==> src/rtl/uart_tx.sv <==
// rtl/uart_tx.sv - 8N1 UART transmitter with TX FIFO, run flag and selectable bit divider
module uart_tx #(
    parameter int FIFO_DEPTH = 8,
    parameter int DIV_B0     = 868,
    parameter int DIV_B1     = 434,
    parameter int DIV_B2     = 217,
    parameter int DIV_B3     = 108
) (
    input  logic       clk,
    input  logic       rst,
    input  logic [7:0] fifo_wdata,
    input  logic       fifo_wen,
    output logic       fifo_wready,
    input  logic [1:0] baud,
    input  logic       txen,
    input  logic       txst,
    output logic       busy,
    output logic       txf,
    output logic       tx_int,
    output logic       txd
);

    localparam int AW = $clog2(FIFO_DEPTH);

    typedef enum logic [1:0] {IDLE, START, DATA, STOP} state_t;

    state_t        state, state_next;
    logic [7:0]    mem [FIFO_DEPTH];
    logic [AW-1:0] wptr, rptr;
    logic [AW:0]   count;
    logic          run;
    logic [15:0]   timer;
    logic [15:0]   div_lat;
    logic [15:0]   div_m1;
    logic [2:0]    bit_cnt;
    logic [7:0]    shreg;

    logic full, empty, push, pop, bit_end, go, frame_end;

    assign full        = (count == (AW+1)'(FIFO_DEPTH));
    assign empty       = (count == '0);
    assign fifo_wready = !full;
    assign txf         = full;
    // Push uses the pre-pop full flag: a full FIFO never accepts in the pop cycle.
    assign push        = fifo_wen && !full;
    assign bit_end     = (timer == 16'd0);
    assign go          = run && txen && !empty;
    assign busy        = (state != IDLE);

    always_comb begin
        div_m1 = 16'(DIV_B0 - 1);
        case (baud)
            2'd0:    div_m1 = 16'(DIV_B0 - 1);
            2'd1:    div_m1 = 16'(DIV_B1 - 1);
            2'd2:    div_m1 = 16'(DIV_B2 - 1);
            default: div_m1 = 16'(DIV_B3 - 1);
        endcase
    end

    always_comb begin
        state_next = state;
        pop        = 1'b0;
        frame_end  = 1'b0;
        case (state)
            IDLE: begin
                if (go) begin
                    state_next = START;
                    pop        = 1'b1;
                end
            end
            START: begin
                if (bit_end) state_next = DATA;
            end
            DATA: begin
                if (bit_end && bit_cnt == 3'd7) state_next = STOP;
            end
            STOP: begin
                if (bit_end) begin
                    frame_end = 1'b1;
                    if (go) begin
                        state_next = START;
                        pop        = 1'b1;
                    end else begin
                        state_next = IDLE;
                    end
                end
            end
            default: state_next = IDLE;
        endcase
    end

    assign tx_int = frame_end && empty && !push;

    always_comb begin
        txd = 1'b1;
        case (state)
            START:   txd = 1'b0;
            DATA:    txd = shreg[0];
            default: txd = 1'b1;
        endcase
    end

    always_ff @(posedge clk) begin
        if (push) mem[wptr] <= fifo_wdata;
    end

    always_ff @(posedge clk or posedge rst) begin
        if (rst) begin
            state   <= IDLE;
            wptr    <= '0;
            rptr    <= '0;
            count   <= '0;
            run     <= 1'b0;
            timer   <= '0;
            div_lat <= '0;
            bit_cnt <= '0;
            shreg   <= '0;
        end else begin
            state <= state_next;

            if (push) wptr <= wptr + 1'b1;
            if (pop)  rptr <= rptr + 1'b1;
            case ({push, pop})
                2'b10:   count <= count + 1'b1;
                2'b01:   count <= count - 1'b1;
                default: count <= count;
            endcase

            // Frame end with nothing left to send drops run, as does txen low between frames.
            if (txst && txen)
                run <= 1'b1;
            else if (tx_int || (!txen && (state == IDLE || frame_end)))
                run <= 1'b0;

            if (pop) begin
                div_lat <= div_m1;
                timer   <= div_m1;
                shreg   <= mem[rptr];
                bit_cnt <= '0;
            end else if (state != IDLE) begin
                if (bit_end) begin
                    timer <= div_lat;
                    if (state == DATA) begin
                        shreg   <= shreg >> 1;
                        bit_cnt <= bit_cnt + 1'b1;
                    end
                end else begin
                    timer <= timer - 1'b1;
                end
            end
        end
    end

endmodule
==> config.mk <==
export PLATFORM = ihp-sg13g2
export DESIGN_NAME = uart_tx
export DESIGN_NICKNAME = d
export VERILOG_FILES = /design/src/rtl/uart_tx.sv
export SDC_FILE = /design/constraint.sdc
export NUM_CORES = 1
export LEC_CHECK = 0
export ABC_AREA = 0
export BUFFER_PORTS_ARGS = -buffer_cell sg13g2_buf_4
export CAP_MARGIN = 30
export CORE_MARGIN = 20
export CORE_UTILIZATION = 41
export CTS_CLUSTER_SIZE = 6
export DETAILED_ROUTE_END_ITERATION = 16
export PLACE_DENSITY = 0.66
export SETUP_SLACK_MARGIN = 0.4
export SKIP_LAST_GASP = 1
export SYNTH_ARGS = -nofsm -noshare
export SYNTH_HDL_FRONTEND = slang
export SYNTH_SLANG_ARGS = --single-unit
==> constraint.sdc <==
create_clock -name clk -period 1.6 [get_ports clk]
set_input_delay 0.4 -clock clk [delete_from_list [all_inputs] [get_ports clk]]
set_output_delay 0.4 -clock clk [all_outputs]
set_load 0.01 [all_outputs]
==> results of run 1 <==
[worst min-delay path by stage]
stage                       to  cells past startpoint  slack, ps       from
finish                     run                      3        270       txst
CTS                        run                      3        250       txst
floorplan            timer[15]                      1        260  timer[15]
global route        div_lat[9]                      2        270    baud[0]
detailed placement   timer[15]                      1        270  timer[15]
global placement     timer[15]                      1        270  timer[15]
[timing repair]
item | in CTS | in global routing
hold buffers | 0 | 0
hold endpoints to repair | 0 | 0
resized for setup | 31 | 45
gates cloned | 0 | 0
endpoints found under the setup margin | 113 | 113
setup buffers | 23 | 17
pin swaps | 12 | 25
[synth_stat cells]
library cell	instances	area [um^2]
a21o_1	8	102
a21oi_1	26	236
a221oi_1	4	58.1
a22oi_1	7	75.9
and2_1	10	90.7
and3_1	1	12.7
buf_1	20	145
buf_16	1	45.4
buf_2	18	163
buf_4	5	72.6
buf_8	2	47.2
dfrbpq_1	111	5440
inv_1	19	103
mux2_1	74	1340
mux4_1	16	610
nand2_1	36	261
nand2_2	1	10.9
nand2b_1	3	27.2
nand3_1	11	99.8
nand3b_1	2	25.4
nand4_1	2	21.8
nor2_1	27	196
nor2_2	2	21.8
nor2b_1	11	99.8
nor3_1	15	136
nor3_2	2	32.7
nor4_1	5	54.4
o21ai_1	34	308
or2_1	4	36.3
or3_1	1	12.7
or4_1	6	87.1
tiehi	1	7.26
xnor2_1	11	160
xor2_1	4	58.1
[logic make-up after synthesis]
group,share of synthesized area [%]
other,0.0712
multiplexers,19.1
AND/OR/NAND/NOR,12.0
buffers and inverters,5.66
AO/OA/AOI/OAI,7.65
XOR/XNOR,2.13
flip-flops,53.3
[area by class of cell]
type | instances | area (um^2) | share of cell area [%]
flip-flops and latches | 111 | 5450 | 43.9
multi-input cells | 323 | 4330 | 34.8
repair buffers | 115 | 1320 | 10.6
clock buffers | 17 | 749 | 6.03
tie cells | 64 | 464 | 3.74
inverters | 19 | 112 | 0.905
clock inverters | 1 | 5.44 | 0.0438
[tightest hold or removal path, cell delays in order]
cell and delay, ps:
buf_4 60, nand2_1 30, nand2_1 40
[metrics by stage]
step                total power [mW]  utilization [%]  hold slack, ps  cell area, um^2
CTS                             11.3             49.5             249            12100
finish                          11.4             51.0             272            12400
global route                    11.9             51.0             274            12400
detailed placement              8.84             45.1             270            11000
global placement                8.72             45.1             273            11000
floorplan                       8.26                -             256            10900
[sequential cells by signal, indices dropped and copies added, names as in the netlist]
name,flops
bit_cnt,3
state,2
count,4
mem,64
shreg,8
rptr,3
wptr,3
div_lat,7
timer,16
run,1
[routing by layer]
metal,GRT usage [%],up-vias
Metal1,-,2098
Metal2,15.7,1827
Metal3,9.25,100
Metal4,0.126,0
Metal5,0,-
[cells in the final DEF, fill, tap and decap left out, types with 2 or more instances in the layout]
cell and instances:
buf_16 16, a221oi_1 4, nor3_2 7, nand3_1 11
inv_1 17, nand2_1 31, nor2_1 21, xor2_1 4
xnor2_1 11, nor4_2 3, nor2_2 8, nand2_2 6
buf_4 22, nand4_1 2, mux2_1 74, and2_2 2
nor3_1 10, buf_8 19, nor4_1 2, dfrbpq_2 9
a21oi_2 5, inv_2 2, a21o_1 8, o21ai_1 34
buf_1 59, nand3b_1 2, buf_2 16, nand2b_1 2
mux4_1 16, nor2b_1 10, or2_1 3, a22oi_1 7
dfrbpq_1 102, tiehi 64, a21oi_1 21, and2_1 8
or4_1 6
[power by group through the flow]
stage | clock network [mW] | registers [mW] | logic [mW]
2_1_floorplan | 0 | 5.85 | 2.42
3_3_place_gp | 0 | 6.08 | 2.63
3_5_place_dp | 0 | 6.14 | 2.70
4_1_cts | 2.31 | 6.09 | 2.88
5_1_grt | 2.40 | 6.20 | 3.28
6_report | 2.27 | 6.09 | 3.02
==> flow_summary.ini, run 1 <==
[power]
p_sw_share_pct = 22.4
peakVddDrop_v = 0.0119
p_per_area_nw_per_um2 = 916
p_switching_mw = 2.55
p_seq_share_pct = 53.5
p_comb_share_pct = 26.5
p_leak_nw = 836
p_int_mw = 8.83
clkPwrFrac_pct = 19.9

[global_routing]
grt_overflow = 0
grt_usage_pct = 6.09
grt_pass1_wl_um = 27200
grt_max_degree = 17
grt_pass1_vias = 4145
antenna_found_initial = 0

[critical_path]
cp_top_family = simple AND/OR/NAND/NOR gates
slowest_stage = or4_1
r2r_start = timer[12]
cp-end-kind = primary output
r2r_setup_slack_ps = 40
critical_path_class = reg2out
crit_chain = or4_1 -> or4_1 -> nor2_2 -> nand4_1 -> inv_1 -> buf_8
path_depth = 6
critPathMaxFanout = 2
r2r_cells = 10
crit_top_cell = or4_1
worstSetupStartpoint = timer[12]
critPathLaunchType = flip-flop
endpoint = tx_int
arrival_ps = 1330
worstPathRequired_ps = 1200
cp_slowest_stage_delay_ps = 230
rr_endpoint = timer[6]
critPathBufInv = 2

[clocking]
cts_tree = done
clkTransAtPathRegs_ps = 30
cts_inserted_buffers = 17
cts_num_sinks = 111
cts_max_path_buffers = 2
h-tree-depth = 4
clk_latency_ps = 300
cts_root_buf = buf_8

[timing]
fmax_ghz = 0.577
period_minus_slack_ps = 1730
skew_ps = 5.01
hold_viol = 0
rsz0062_at_grt = yes
drv_fanout = 1
setup_viol_count_final = 1
finalCritPeriodShare_pct = 108
relSlewSlack_pct = 86.1
final.setup.tns_ps = -132
setup_slack_ps = -132
maxSlewViolCount = 0
worst_slew_pin_slew_ps = 348

[drt]
wl_metal2_um = 9600
post_drt_wl_per_cell_um = 27.1
highest_layer = Metal4
drc = 0
dr.pass1.iters = 4
route.metal4.wl_um = 723
via_count = 4025
totalWireLength_um = 17600
drt_iter0_drc = 198
postRouteAntennaNets = 0
wl_metal3_um = 7270
vias_per_cell = 6.19

[yosys]
synth.avg_cell_area_um2 = 20.4
syn_area_um2 = 10200
synth_seq_cells = 111
yosysSeqAreaShare_pct = 53.3
syn-instance-count = 500
synth.distinct_cells = 34
yosys_warnings = 1

[placement]
portBuffers = 19
dpl_worst_slack_ps = 55.2
gp_congestion = 0.476
placed_cells = 592
dp_hpwl_um = 12300

[floorplanning]
io_pins = 20
die_area_um2 = 39100
core_um2 = 24400
taps = 0
num_rows = 41
die_width_um = 198
floorplan.initialDensity_pct = 41.8
chipHeight_um = 198

[status]
violations = max-fanout violations, negative setup slack
status = finished with violations

[finish]
instances_no_fill = 650
finalNetCount = 666
drive_above_1_share_pct = 18.5
diodes = 0
nFillCells = 1333
syn2layout_area_growth_pct = 21.9

[min_path]
hp-class = in2reg

[flow_run]
drv_cap = 0
(Power assumes the default switching activity.)
==> run 2: changes to the inputs <==
CORE_ASPECT_RATIO = 0.6   (was default)
==> run 2 against run 1 <==
  * The flow still finishes with violations (max-fanout violations, negative setup slack)
  * Sequential power about the same
  * Register-to-register slack lost 150 ps
  * Via count decreased by 0.17%
  * Sequential share of layout area shrank 0.19 points
  * Wire length rose by 3.6%
  * Sequential cell count unchanged
  * Non-clock buffer count down 1
  * Worst setup slack lost 40 ps
  * First-iteration DRC count down 21%
  * Combinational power is 6.6% higher
  * Die area rose by 1.1%
==> flow_summary.ini, run 2 (same netlist as run 1, synthesis figures left out) <==
[critical_path]
crit_chain = or4_1 -> or4_1 -> nor2_2 -> nand4_1 -> inv_1 -> buf_8
cp_slowest_stage_delay_ps = 250
r2r_cells = 14
cp-end-kind = primary output
critical_path_class = reg2out
rr_endpoint = timer[0]
crit_top_cell = or4_1
critPathLaunchType = flip-flop
arrival_ps = 1370
slowest_stage = or4_1
r2r_setup_slack_ps = -110
critPathMaxFanout = 2
worstPathRequired_ps = 1200
r2r_start = timer[9]

[floorplanning]
io_pins = 20
taps = 0
floorplan.initialDensity_pct = 42.9
num_rows = 31
core_um2 = 23800
die_width_um = 244
die_area_um2 = 39500
chipHeight_um = 162

[timing]
drv_fanout = 1
maxSlewViolCount = 0
skew_ps = 3.90
fmax_ghz = 0.564
finalCritPeriodShare_pct = 111
rsz0062_at_grt = yes
final.setup.tns_ps = -407
period_minus_slack_ps = 1770
setup_slack_ps = -172
setup_viol_count_final = 4
relSlewSlack_pct = 85.5
worst_slew_pin_slew_ps = 364
hold_viol = 0

[status]
status = finished with violations
violations = max-fanout violations, negative setup slack

[global_routing]
antenna_found_initial = 0
grt_usage_pct = 6.22
grt_pass1_vias = 4268
grt_pass1_wl_um = 28100
grt_overflow = 0
grt_max_degree = 17

[drt]
vias_per_cell = 6.19
wl_metal3_um = 8870
dr.pass1.iters = 4
totalWireLength_um = 18200
postRouteAntennaNets = 0
route.metal4.wl_um = 350
wl_metal2_um = 9000
highest_layer = Metal4
drc = 0
drt_iter0_drc = 157
via_count = 4018
post_drt_wl_per_cell_um = 28.1

[clocking]
cts_hold_buf = 0
clkTransAtPathRegs_ps = 30
cts_inserted_buffers = 17
cts_tree = done
h-tree-depth = 4
cts_root_buf = buf_8
clk_latency_ps = 300
cts_num_sinks = 111
cts_max_path_buffers = 2

[finish]
diodes = 0
largest_register_ffs = 64
reg_top3 = mem x64, timer x16, shreg x8
syn2layout_area_growth_pct = 22.4
drive_above_1_share_pct = 18.0
final_common_cell = dfrbpq_1
top_register = mem
finalNetCount = 665
mostFrequentLayoutCells = 103 x dfrbpq_1, 74 x mux2_1, 64 x tiehi
final_area_um2 = 12500

[flow_run]
drv_cap = 0

[min_path]
whs_path_depth = 3
whs_endpoint = run
hp-class = in2reg
hp-start = txst

[placement]
dp_hpwl_um = 13200
portBuffers = 19
placed_area_um2 = 11000
gp_congestion = 0.468

[power]
fin_total_pwr_mw = 11.5
peakVddDrop_v = 0.0101
p_per_area_nw_per_um2 = 925
p_leak_nw = 809
[run 2: final cells by class]
cell class | instances | area (um^2)
Fill cell | 1242 | 11300
Clock inverter | 1 | 5.44
Sequential cell | 111 | 5450
Inverter | 19 | 112
Clock buffer | 17 | 749
Multi-Input combinational cell | 323 | 4300
Timing Repair Buffer | 114 | 1400
Tie cell | 64 | 464
[run 2: layer usage]
layer | vias to the layer above | track usage, %
Metal5 | - | 0
Metal2 | 1854 | 13.8
Metal3 | 76 | 11.3
Metal1 | 2088 | -
Metal4 | 0 | 0
[run 2: what timing repair did]
action | CTS | global route
setup buffers | 20 | 16
endpoints found under the setup margin | 113 | 113
pin swaps | 11 | 14
resized for setup | 40 | 40
cloned | 0 | 0
[run 2: worst max-delay path by stage]
stage,startpoint,end,slack (ps),cells past startpoint
after floorplan,txen,rptr[2],110,9
after global placement,txen,timer[7],50,8
after detailed placement,txen,timer[7],10,8
after CTS,timer[12],tx_int,-200,6
after global routing,timer[12],tx_int,-270,6
final,timer[9],tx_int,-170,6
[run 2: through the flow]
step           util (%)  cells  setup WS [ps]  hold slack, ps
2_1_floorplan         -    563            112             256
3_3_place_gp       46.3    595           48.8             269
3_5_place_dp       46.3    595           13.2             268
4_1_cts            50.9    633           -204             247
5_1_grt            52.5    649           -274             241
6_report           52.5    649           -172             268
[run 2: worst max-delay path: cells and delay by family (launching register included)]
family,cells,cell delay (ps)
buf+inv,2,190
flops,1,180
simple gates,4,720
[run 2: report_power, final]
| part | internal (mW) | total, mW | switching (mW) |
|---|---|---|---|
| Clock | 1.50 | 2.26 | 0.767 |
| Sequential | 5.52 | 6.06 | 0.533 |
| Combinational | 1.91 | 3.22 | 1.31 |
| Total | 8.94 | 11.5 | 2.61 |
==> run 3: changes to the inputs <==
CTS_CLUSTER_DIAMETER = 100   (was default)
TNS_END_PERCENT = 50   (was default)
==> run 3 against run 2 <==
  * The flow still finishes with violations (max-fanout violations, negative setup slack)
  * Clock power about the same
  * Worst setup slack improved by 51 ps
  * Sequential cell count unchanged
  * Critical path depth stayed put
  * Final area is essentially flat
  * Clock skew is 3.1 ps higher
  * Non-clock buffer count is 15 higher
  * Die area unchanged
  * Highest routed layer is now Metal5
==> flow_summary.ini, run 3 (same netlist as run 1, synthesis figures left out) <==
[placement]
placed_area_um2 = 11000
portBuffers = 19
gp_congestion = 0.469
dp_hpwl_um = 13300

[timing]
skew_ps = 7.01
worst_slew_pin_slew_ps = 266
drv_fanout = 1
relSlewSlack_pct = 89.4
fmax_ghz = 0.581
rsz0062_at_grt = yes
setup_viol_count_final = 2
hold_viol = 0
final.setup.tns_ps = -241
finalCritPeriodShare_pct = 108
setup_slack_ps = -121
period_minus_slack_ps = 1720
maxSlewViolCount = 0

[power]
p_per_area_nw_per_um2 = 913
peakVddDrop_v = 0.0179
p_leak_nw = 806
fin_total_pwr_mw = 11.4

[finish]
diodes = 0
final_area_um2 = 12500
final_common_cell = dfrbpq_1
mostFrequentLayoutCells = 104 x dfrbpq_1, 74 x mux2_1, 64 x tiehi
finalNetCount = 680
largest_register_ffs = 64
reg_top3 = mem x64, timer x16, shreg x8
drive_above_1_share_pct = 18.7
syn2layout_area_growth_pct = 22.4
top_register = mem

[critical_path]
critPathBufInv = 2
slowest_stage = or4_1
crit_chain = or4_1 -> or4_1 -> nor2_2 -> nand4_1 -> inv_1 -> buf_8
cp_slowest_stage_delay_ps = 230
r2r_cells = 15
worstPathRequired_ps = 1200
crit_top_cell = or4_1
cp_top_family = simple AND/OR/NAND/NOR gates
rr_endpoint = run
r2r_setup_slack_ps = -120
arrival_ps = 1320
critical_path_class = reg2out
r2r_start = timer[12]
cp-end-kind = primary output
critPathMaxFanout = 2
critPathLaunchType = flip-flop

[clocking]
clkTransAtPathRegs_ps = 30
cts_inserted_buffers = 17
cts_root_buf = buf_8
clk_latency_ps = 300
cts_max_path_buffers = 2
cts_tree = done
h-tree-depth = 4
cts_num_sinks = 111

[drt]
drc = 0
vias_per_cell = 6.11
post_drt_wl_per_cell_um = 27.5
totalWireLength_um = 18300
postRouteAntennaNets = 0
via_count = 4060
drt_iter0_drc = 221
dr.pass1.iters = 4

[status]
status = finished with violations
violations = max-fanout violations, negative setup slack

[min_path]
hp-start = txst
whs_endpoint = run
whs_path_depth = 3
hp-class = in2reg

[global_routing]
grt_max_degree = 17
antenna_found_initial = 0
grt_pass1_wl_um = 28900
grt_usage_pct = 6.34
grt_overflow = 0
grt_pass1_vias = 4301

[floorplanning]
die_area_um2 = 39500
chipHeight_um = 162
core_um2 = 23800
floorplan.initialDensity_pct = 42.9
io_pins = 20
num_rows = 31
die_width_um = 244
taps = 0

[flow_run]
drv_cap = 0
run 3: area by class of cell:
| class | instances | area [um^2] |
|---|---|---|
| Fill cell | 1244 | 11300 |
| Timing Repair Buffer | 129 | 1410 |
| Sequential cell | 111 | 5450 |
| Multi-Input combinational cell | 323 | 4300 |
| Tie cell | 64 | 464 |
| Inverter | 19 | 109 |
| Clock inverter | 1 | 5.44 |
| Clock buffer | 17 | 749 |
run 3: how the worst max path moves through the flow:
stage	from	to	slack [ps]	depth (start not counted)
floorplan	txen	rptr[2]	110	9
CTS	timer[12]	tx_int	-180	6
global placement	txen	rptr[2]	70	8
detailed placement	txen	shreg[3]	-20	9
finish	timer[12]	tx_int	-120	6
global route	timer[12]	run	-250	15
run 3: tightest hold or removal path: cells and delay by family:
kind                   cells  cell delay (ps)
and+or+nand+nor            2               90
buffers and inverters      1               60
run 3: timing repair:
action / 4_1_cts / 5_1_grt
pin swaps: 26 / 18
hold buffers: 0 / 0
endpoints found under the setup margin: 113 / 111
gates resized for setup: 43 / 28
setup buffers: 34 / 12
run 3: power breakdown:
| group | switching [mW] | total (mW) | internal, mW |
|---|---|---|---|
| registers | 0.550 | 6.07 | 5.52 |
| clock network | 0.766 | 2.26 | 1.50 |
| logic | 1.25 | 3.06 | 1.81 |
| total | 2.56 | 11.4 | 8.83 |
run 3: per-stage QoR:
step	util (%)	instances	hold slack [ps]	setup WS, ps
2_1_floorplan	-	563	256	112
3_3_place_gp	46.4	600	268	66.4
3_5_place_dp	46.4	600	279	-17.1
4_1_cts	51.6	652	259	-181
5_1_grt	52.5	664	272	-252
6_report	52.5	664	280	-121
run 3: routing by layer:
metal   track usage [%]  wire length [um]
Metal2             14.8              9000
Metal3             11.0              8670
Metal5                0                17
Metal4                0               563
